**config.mk**
```make
export PLATFORM = asap7
export DESIGN_NAME = tage_update_queue
export DESIGN_NICKNAME = d
export VERILOG_FILES = /design/src/rtl/tage_update_queue.sv
export SDC_FILE = /design/constraint.sdc
export NUM_CORES = 1
export LEC_CHECK = 0
export ABC_CLOCK_PERIOD_IN_PS = 570
export BUFFER_PORTS_ARGS = -buffer_cell BUFx4_ASAP7_75t_R
export CORE_ASPECT_RATIO = 0.8
export CORE_MARGIN = 1
export CORE_UTILIZATION = 50
export CORNER = TC
export CTS_CLUSTER_SIZE = 8
export DETAILED_ROUTE_END_ITERATION = 8
export PLACE_DENSITY_LB_ADDON = 0.2
export RECOVER_POWER = 50
export SYNTH_ARGS = -nofsm -noshare
export SYNTH_HDL_FRONTEND = slang
export SYNTH_SLANG_ARGS = --single-unit
```
**constraint.sdc**
```tcl
# times in ps, capacitances in fF
create_clock -name clk -period 570 [get_ports clk]
set_input_delay 142.5 -clock clk [delete_from_list [all_inputs] [get_ports clk]]
set_output_delay 142.5 -clock clk [all_outputs]
set_load 1 [all_outputs]
```
**src/rtl/tage_update_queue.sv**
```systemverilog
`default_nettype none
// ============================================================================
//  Module      : tage_update_queue
//  Description : FIFO of resolved-branch outcomes replayed one per cycle as
//                training writes to the TAGE base table. Optional same-cycle
//                bypass when empty: define TAGE_UPDQ_BYPASS_EN.
//  Revision    : 1.0  initial release
// ============================================================================
module tage_update_queue #(
    parameter  int DEPTH = 8,
    localparam int PTR_W = $clog2(DEPTH)
) (
    input  logic             clk,
    input  logic             rst,
    input  logic             res_valid,
    output logic             res_ready,
    input  logic [31:0]      res_pc,
    input  logic [1:0]       res_ghr,
    input  logic             res_taken,
    input  logic [1:0]       res_pred,
    input  logic             flush,
    input  logic             upd_stall,
    output logic             upd_valid,
    output logic [31:0]      upd_pc,
    output logic [1:0]       upd_ghr,
    output logic             upd_taken,
    output logic [1:0]       upd_pred,
    output logic [PTR_W:0]   occupancy
);

    localparam int c_ENTRY_W = 37;

    logic [c_ENTRY_W-1:0] r_mem [DEPTH];
    logic [PTR_W:0]       r_wr_ptr;
    logic [PTR_W:0]       r_rd_ptr;

    logic                 w_empty;
    logic                 w_full;
    logic                 w_push;
    logic                 w_pop;
    logic                 w_bypass;
    logic [c_ENTRY_W-1:0] w_head;
    logic [c_ENTRY_W-1:0] w_res_entry;
    logic [c_ENTRY_W-1:0] w_upd_entry;

    // Extra pointer MSB separates full (MSBs differ) from empty (all equal).
    assign w_empty = (r_wr_ptr == r_rd_ptr);
    assign w_full  = (r_wr_ptr[PTR_W-1:0] == r_rd_ptr[PTR_W-1:0]) &&
                     (r_wr_ptr[PTR_W] != r_rd_ptr[PTR_W]);

    assign w_res_entry = {res_pc, res_ghr, res_taken, res_pred};
    assign w_head      = r_mem[r_rd_ptr[PTR_W-1:0]];

`ifdef TAGE_UPDQ_BYPASS_EN
    assign w_bypass = w_empty && res_valid && !upd_stall && !flush && !rst;
`else
    assign w_bypass = 1'b0;
`endif

    assign res_ready = !w_full && !flush && !rst;
    assign w_pop     = !w_empty && !upd_stall && !flush && !rst;
    // A bypassed resolution is consumed directly and never enters storage.
    assign w_push    = res_valid && res_ready && !w_bypass;
    assign upd_valid = w_pop || w_bypass;

    always_comb begin
        w_upd_entry = '0;
        if (!rst) begin
            if (!w_empty) begin
                w_upd_entry = w_head;
            end else if (w_bypass) begin
                w_upd_entry = w_res_entry;
            end
        end
    end

    assign {upd_pc, upd_ghr, upd_taken, upd_pred} = w_upd_entry;
    assign occupancy = r_wr_ptr - r_rd_ptr;

    always_ff @(posedge clk) begin
        if (rst || flush) begin
            r_wr_ptr <= '0;
            r_rd_ptr <= '0;
        end else begin
            if (w_push) begin
                r_wr_ptr <= r_wr_ptr + 1'b1;
            end
            if (w_pop) begin
                r_rd_ptr <= r_rd_ptr + 1'b1;
            end
        end
    end

    // Storage is not reset; only the pointers define what is valid.
    always_ff @(posedge clk) begin
        if (w_push) begin
            r_mem[r_wr_ptr[PTR_W-1:0]] <= w_res_entry;
        end
    end

endmodule
`default_nettype wire
```
==> results of run 1 <==
==> worst min-delay path, stage by stage (launching register included) <==
cell                  delay, ps
DFFHQNx1_ASAP7_75t_R         47
INVx1_ASAP7_75t_R            10
AO21x1_ASAP7_75t_R           21
==> metal layers <==
layer | global-route usage [%] | vias to the layer above | routed length, µm
M6 | 0 | 0 | 0
M3 | 22.2 | 1009 | 2380
M5 | 1.97 | 2 | 109
M1 | - | 6042 | -
M4 | 2.65 | 142 | 547
M7 | 0 | - | 0
M2 | 29.0 | 8518 | 2080
==> cells in the final DEF, fill, tap and decap left out, types with 3 or more instances in the layout <==
master / instances
AND2x2_ASAP7_75t_R: 3
DFFHQNx2_ASAP7_75t_R: 4
BUFx2_ASAP7_75t_R: 15
OAI21x1_ASAP7_75t_R: 5
OR2x2_ASAP7_75t_R: 3
INVx1_ASAP7_75t_R: 304
NAND2x1_ASAP7_75t_R: 154
BUFx16f_ASAP7_75t_R: 40
XNOR2x2_ASAP7_75t_R: 4
OA211x2_ASAP7_75t_R: 78
OA21x2_ASAP7_75t_R: 148
BUFx8_ASAP7_75t_R: 5
BUFx3_ASAP7_75t_R: 17
NOR2x1_ASAP7_75t_R: 5
XOR2x2_ASAP7_75t_R: 3
BUFx4_ASAP7_75t_R: 84
AO21x1_ASAP7_75t_R: 158
OR4x2_ASAP7_75t_R: 3
DFFHQNx1_ASAP7_75t_R: 302
AND5x1_ASAP7_75t_R: 7
BUFx6f_ASAP7_75t_R: 6
AO21x2_ASAP7_75t_R: 178
OR3x1_ASAP7_75t_R: 42
AND3x1_ASAP7_75t_R: 263
==> flip-flops by register name, summed over array words and instances (netlist names), named ones only <==
signal,count
r_mem,296
r_rd_ptr,4
r_wr_ptr,4
==> stage by stage <==
step / util, % / hold WS (ps)
final: 54.1 / 65.7
after CTS: 54.2 / 65.6
after detailed placement: 50.7 / 65.0
after floorplan: - / 63.6
after global placement: 50.7 / 64.9
after global routing: 54.1 / 67.3
==> final cells by class <==
type | instances | area, µm²
clock inverters | 2 | 0.292
fillers | 2320 | 200
inverters | 305 | 13.4
multi-input cells | 1066 | 102
clock buffers | 54 | 14.7
well taps | 138 | 4.02
flip-flops and latches | 307 | 89.6
repair buffers | 115 | 11.6
==> logic make-up (layout without fill, tap and decap cells) <==
kind of cell / after synthesis / in the layout / share of synthesized area, %
compound gates: 568 / 568 / 25.9
buf+inv: 450 / 476 / 12.6
fa+ha+maj: 2 / 2 / 0.186
xor+xnor: 8 / 8 / 0.592
flops: 307 / 307 / 40.8
simple gates: 488 / 488 / 19.8
==> power breakdown <==
part / internal [W] / switching, W
Sequential: 0.000705 / 0.0000241
Clock: 0.000539 / 0.000285
Combinational: 0.000101 / 0.0000628
Total: 0.00135 / 0.000372
==> how the worst min path moves through the flow <==
stage                                 startpoint                      to  slack (ps)  cells past startpoint
after floorplan           r_mem[2][16]$_DFFE_PP_  r_mem[2][16]$_DFFE_PP_          64                      2
after global placement    r_mem[2][25]$_DFFE_PP_  r_mem[2][25]$_DFFE_PP_          65                      2
after detailed placement  r_mem[2][25]$_DFFE_PP_  r_mem[2][25]$_DFFE_PP_          65                      2
after CTS                 r_mem[2][25]$_DFFE_PP_  r_mem[2][25]$_DFFE_PP_          66                      2
after global routing      r_mem[6][18]$_DFFE_PP_  r_mem[6][18]$_DFFE_PP_          67                      2
final                     r_mem[2][30]$_DFFE_PP_  r_mem[2][30]$_DFFE_PP_          66                      2
==> impl_metrics.sql, run 1 <==
INSERT INTO impl_metrics (metric_group, metric, value, unit) VALUES
('sta', 'worst_pin_slew', '417', 'ps'),
('routing', 'post-route-drc-count', '0', ''),
('critical_path', 'r2r_cells', '6', ''),
('job', 'drv.max_cap_violation_count', '1', ''),
('clocking', 'htreeDepth', '2', ''),
('yosys', 'ys_async_sr_fraction', '0', '%'),
('sta', 'rsz_0062_raised_after_global_routing', 'false', ''),
('floorplan', 'floorplan.rows', '69', ''),
('critical_path', 'rr_startpoint', 'r_wr_ptr[0]$_SDFFE_PP0P_', ''),
('critical_path', 'critical-path-slowest-cell', 'DFFHQNx3_ASAP7_75t_R', ''),
('yosys', 'netlist-cell-type-count', '33', ''),
('clocking', 'numClockSinks', '307', ''),
('yosys', 'synthesis.yosys.warnings', '1', ''),
('power_and_ir_drop', 'leakagePower', '253', 'nW'),
('yosys', 'syn-num-nets', '1867', ''),
('clocking', 'cts_made_buffers', '44', ''),
('grt', 'via_count_of_the_first_global_routing_pass', '13700', ''),
('sta', 'layout_worst_path_cycle_share', '98.0', '%'),
('critical_path', 'endpoint', 'upd_pc[17]', ''),
('power_and_ir_drop', 'power_density', '7300', 'nW/µm²'),
('critical_path', 'crit_path_max_incr_delay', '100', 'ps'),
('yosys', 'ys.flop_type', 'DFFHQNx1_ASAP7_75t_R', ''),
('routing', 'route.final.wire_length', '5110', 'µm'),
('yosys', 'synthTopCellsByArea', 'DFFHQNx1_ASAP7_75t_R (41%), AND3x1_ASAP7_75t_R (10%), AO21x2_ASAP7_75t_R (8.3%)', ''),
('sta', 'slew-limit-headroom', '-30.2', '%'),
('clocking', 'maximum_clock_insertion_buffer_count', '3', ''),
('power_and_ir_drop', 'totalPowerFinal', '0.00172', 'W'),
('critical_path', 'worstSetupEndpointType', 'output pin', ''),
('layout', 'n_antenna_cell', '0', ''),
('grt', 'globalRouteTotalUtil', '11.5', '%'),
('place', 'routabilityCongestion', '0.562', ''),
('sta', 'final_setup_tns', '0', 'ps'),
('critical_path', 'r2r-end', 'r_mem[3][18]$_DFFE_PP_', ''),
('critical_path', 'worst_setup_path_start_kind', 'register', ''),
('clocking', 'hold_buffers', '0', ''),
('critical_path', 'path_class', 'reg2out', ''),
('run_status', 'outcome', 'finished with violations', ''),
('routing', 'drt_iter0_markers', '340', ''),
('clocking', 'cts_resized', '0', ''),
('routing', 'postRouteAntennaNets', '0', ''),
('layout', 'area_growth', '7.40', '%'),
('critical_path', 'critical_path.n_buffers_inverters', '2', ''),
('yosys', 'synthesized_area', '219', 'µm²'),
('yosys', 'post-synth-top-count-cell', 'DFFHQNx1_ASAP7_75t_R', ''),
('sta', 'min_period', '558', 'ps'),
('yosys', 'synth.top_cells.by_count', 'DFFHQNx1_ASAP7_75t_R (307), INVx1_ASAP7_75t_R (304), AND3x1_ASAP7_75t_R (263)', ''),
('place', 'dpl.hpwl', '2690', 'µm'),
('layout', 'final_area', '235', 'µm²'),
('grt', 'wire_length_of_the_first_global_routing_pass', '7650', 'µm'),
('clocking', 'post-cts-setup-buffers', '0', ''),
('sta', 'final.setup_skew', '10.8', 'ps'),
('run_status', 'violations', 'capacitance limit, slew limit', ''),
('critical_path', 'timing.critical_path.arrival', '416', 'ps'),
('yosys', 'synth_top_area_share', '40.8', '%'),
('sta', 'timing.final.max_slew_violations', '295', ''),
('place', 'port_buffers', '84', ''),
('layout', 'nets', '1883', ''),
('layout', 'drive_above_1_share', '32.6', '%'),
('clocking', 'tritoncts', 'done', ''),
('critical_path', 'crit_path_cell_trace', 'BUFx6f > OA211x2 > AO21x1 > OA21x2 > BUFx4', ''),
('floorplan', 'die_h', '20.7', 'µm'),
('sta', 'achievable-frequency', '1790', 'MHz'),
('layout', 'fin_cells', '1987', ''),
('critical_path', 'rrSetupSlack', '52', 'ps'),
('place', 'place.detailed.instances', '1931', ''),
('yosys', 'yosys_register_bits', '307', ''),
('critical_path', 'path_delay_family', 'compound AO/OA/AOI/OAI gates', ''),
('routing', 'pre_repair_dr_iteration_count', '4', ''),
('routing', 'via_count', '15700', ''),
('yosys', 'synth_seq_area_share', '40.8', '%'),
('place', 'dpl_worst_slack', '104', 'ps');
(Power assumes the default switching activity.)
==> run 2: changes to the inputs <==
- CORE_UTILIZATION: 50 -> 55
==> run 2 against run 1 <==
  * Setup slack worse by 4.6 ps
  * Combinational power barely moved
  * Cell area about the same
  * Clock-buffer cell count is the same
  * Core utilization increased by 6.3 points
  * Critical endpoint is now r_wr_ptr[1]$_SDFFE_PP0P_
  * Maximum frequency decreased by 0.82%
  * Clock power barely moved
  * The flow finishes with violations (slew limit)
==> impl_metrics.sql, run 2 (same netlist as run 1, synthesis figures left out) <==
INSERT INTO impl_metrics (metric_group, metric, value, unit) VALUES
('sta', 'achievable-frequency', '1780', 'MHz'),
('routing', 'wire_per_inst', '2.47', 'µm'),
('sta', 'worst_pin_slew', '375', 'ps'),
('routing', 'm4_wirelength', '587', 'µm'),
('routing', 'route.final.wire_length', '4870', 'µm'),
('routing', 'pre_repair_dr_iteration_count', '3', ''),
('run_status', 'violations', 'slew limit', ''),
('power_and_ir_drop', 'vdd_ir_drop_max', '2.43', 'mV'),
('layout', 'nets', '1879', ''),
('layout', 'largest_register_ff_count', '296', ''),
('power_and_ir_drop', 'power_frac_seq', '42.5', '%'),
('routing', 'route.m3.wl', '2220', 'µm'),
('layout', 'n_antenna_cell', '0', ''),
('routing', 'drt_iter0_markers', '365', ''),
('power_and_ir_drop', 'leakagePower', '254', 'nW'),
('clocking', 'cts.clk_slew.worst_paths', '10', 'ps'),
('place', 'port_buffers', '84', ''),
('grt', 'grt_start_max_net_pins', '113', ''),
('power_and_ir_drop', 'internal_power', '0.00135', 'W'),
('layout', 'seq_area', '89.6', 'µm²'),
('grt', 'overflow', '0', ''),
('place', 'postPlaceCellArea', '220', 'µm²'),
('critical_path', 'worst_endpoint_required_time', '649', 'ps'),
('layout', 'final_area', '236', 'µm²'),
('sta', 'layout_worst_path_cycle_share', '98.8', '%'),
('clocking', 'cts_root_buffer', 'BUFx8_ASAP7_75t_R', ''),
('sta', 'timing.final.max_slew_violations', '42', ''),
('grt', 'via_count_of_the_first_global_routing_pass', '14100', ''),
('layout', 'n_fill_cell', '2050', ''),
('layout', 'drive_above_1_share', '32.6', '%'),
('clocking', 'numClockSinks', '307', ''),
('floorplan', 'core_region', '390', 'µm²'),
('power_and_ir_drop', 'power.combinational.fraction', '9.6', '%'),
('power_and_ir_drop', 'relative_contribution_of_the_clock_network_to_total_power', '47.9', '%'),
('sta', 'setup_violations', '0', ''),
('sta', 'rsz_0062_raised_after_global_routing', 'false', ''),
('layout', 'mostFrequentLayoutCell', 'INVx1_ASAP7_75t_R', ''),
('clocking', 'hold_buffers', '0', ''),
('critical_path', 'crit_start', 'r_wr_ptr[0]$_SDFFE_PP0P_', ''),
('floorplan', 'design.portCount', '85', ''),
('floorplan', 'floorplan.rows', '65', ''),
('sta', 'min_period', '563', 'ps'),
('clocking', 'worstSkewPairLatency', '94', 'ps'),
('routing', 'via_count', '15800', ''),
('critical_path', 'endpoint', 'r_wr_ptr[1]$_SDFFE_PP0P_', ''),
('run_status', 'outcome', 'finished with violations', ''),
('critical_path', 'path_class', 'reg2reg', ''),
('sta', 'timing_hold_violations_final', '0', ''),
('floorplan', 'start_util', '56.2', '%'),
('layout', 'layout_common_cells', 'INVx1_ASAP7_75t_R (304), DFFHQNx1_ASAP7_75t_R (302), AND3x1_ASAP7_75t_R (263), AO21x2_ASAP7_75t_R (178), AO21x1_ASAP7_75t_R (158)', ''),
('hold_path', 'min_path_type', 'reg2reg', ''),
('sta', 'final_setup_tns', '0', 'ps'),
('routing', 'post-route-drc-count', '0', ''),
('clocking', 'htreeDepth', '2', ''),
('critical_path', 'rrSetupSlack', '7', 'ps'),
('place', 'dpl.hpwl', '2650', 'µm'),
('critical_path', 'rr_startpoint', 'r_wr_ptr[0]$_SDFFE_PP0P_', ''),
('critical_path', 'cp_max_fo', '112', ''),
('sta', 'slew-limit-headroom', '-17.2', '%'),
('job', 'drv.max_cap_violation_count', '0', ''),
('layout', 'multiInputGateArea', '102', 'µm²'),
('power_and_ir_drop', 'power_density', '7290', 'nW/µm²'),
('clocking', 'cts_made_buffers', '44', ''),
('critical_path', 'worst_setup_path_start_kind', 'register', ''),
('sta', 'final.setup_skew', '10.2', 'ps'),
('layout', 'area_growth', '7.44', '%'),
('power_and_ir_drop', 'switching_share', '21.6', '%'),
('clocking', 'tritoncts', 'done', ''),
('critical_path', 'worstSetupEndpointType', 'register', ''),
('critical_path', 'r2r-end', 'r_wr_ptr[1]$_SDFFE_PP0P_', ''),
('critical_path', 'r2r_cells', '7', ''),
('routing', 'wirelength_m2', '1940', 'µm'),
('routing', 'postRouteAntennaNets', '0', ''),
('grt', 'wire_length_of_the_first_global_routing_pass', '7440', 'µm'),
('floorplan', 'floorplan.die.width', '24.3', 'µm'),
('place', 'routabilityCongestion', '0.550', ''),
('grt', 'globalRouteTotalUtil', '12.0', '%'),
('clocking', 'maximum_clock_insertion_buffer_count', '3', ''),
('critical_path', 'timing.critical_path.arrival', '642', 'ps'),
('power_and_ir_drop', 'total_switching_power', '0.000370', 'W'),
('routing', 'route.detailed.vias_per_inst', '8.02', ''),
('floorplan', 'dieArea', '483', 'µm²'),
('floorplan', 'die_h', '19.9', 'µm');
==> run 2: area by class of cell <==
class | count | share of cell area (%)
Sequential cell | 307 | 38.0
Timing Repair Buffer | 111 | 4.98
Inverter | 305 | 5.68
Clock inverter | 2 | 0.124
Tap cell | 130 | 1.61
Multi-Input combinational cell | 1066 | 43.3
Clock buffer | 54 | 6.25
==> run 2: through the flow <==
stage	power [W]	hold slack (ps)	setup WS (ps)	utilization, %	cells
after global routing	0.00175	67.5	0.449	60.3	1975
final	0.00172	65.5	6.99	60.3	1975
after global placement	0.000906	64.9	111	56.5	1918
after floorplan	0.000875	63.6	167	-	1823
after CTS	0.00172	65.5	7.02	60.3	1974
after detailed placement	0.000907	64.8	105	56.5	1918
==> run 2: metal layers <==
layer  share of wire, %  up-vias  global-route usage [%]
M7                    0        -                       0
M6                    0        0                       0
M5                  2.4        2                    2.13
M4                   12      124                    2.62
M3                   46     1081                    23.1
M2                   40     8607                    30.8
M1                    -     6033                       -
==> run 2: repair_timing <==
action / 4_1_cts / 5_1_grt
setup endpoints to repair: 0 / 24
resized for setup: 0 / 5
setup buffers: 0 / 1
==> run 2: how the worst min path moves through the flow <==
stage,from,to,slack (ps),cells past startpoint
finish,r_mem[2][16]$_DFFE_PP_,r_mem[2][16]$_DFFE_PP_,66,2
global route,r_mem[2][21]$_DFFE_PP_,r_mem[2][21]$_DFFE_PP_,68,2
CTS,r_mem[2][16]$_DFFE_PP_,r_mem[2][16]$_DFFE_PP_,65,2
detailed placement,r_mem[2][16]$_DFFE_PP_,r_mem[2][16]$_DFFE_PP_,65,2
global placement,r_mem[2][17]$_DFFE_PP_,r_mem[2][17]$_DFFE_PP_,65,2
floorplan,r_mem[2][16]$_DFFE_PP_,r_mem[2][16]$_DFFE_PP_,64,2
==> run 2: power by group through the flow <==
stage,combinational (W),clock [W],sequential [W]
after floorplan,0.000133,0,0.000742
after global placement,0.000163,0,0.000743
after detailed placement,0.000163,0,0.000744
after CTS,0.000165,0.000824,0.000730
after global routing,0.000173,0.000848,0.000731
final,0.000165,0.000822,0.000729
==> run 2: critical path: stages (launching register included) <==
cell and delay, ps:
DFFHQNx2_ASAP7_75t_R 75, XNOR2x1_ASAP7_75t_R 35, INVx4_ASAP7_75t_R 11, OR4x2_ASAP7_75t_R 47
BUFx2_ASAP7_75t_R 115, BUFx6f_ASAP7_75t_R 70, NAND2x1_ASAP7_75t_R 53, AND3x2_ASAP7_75t_R 35
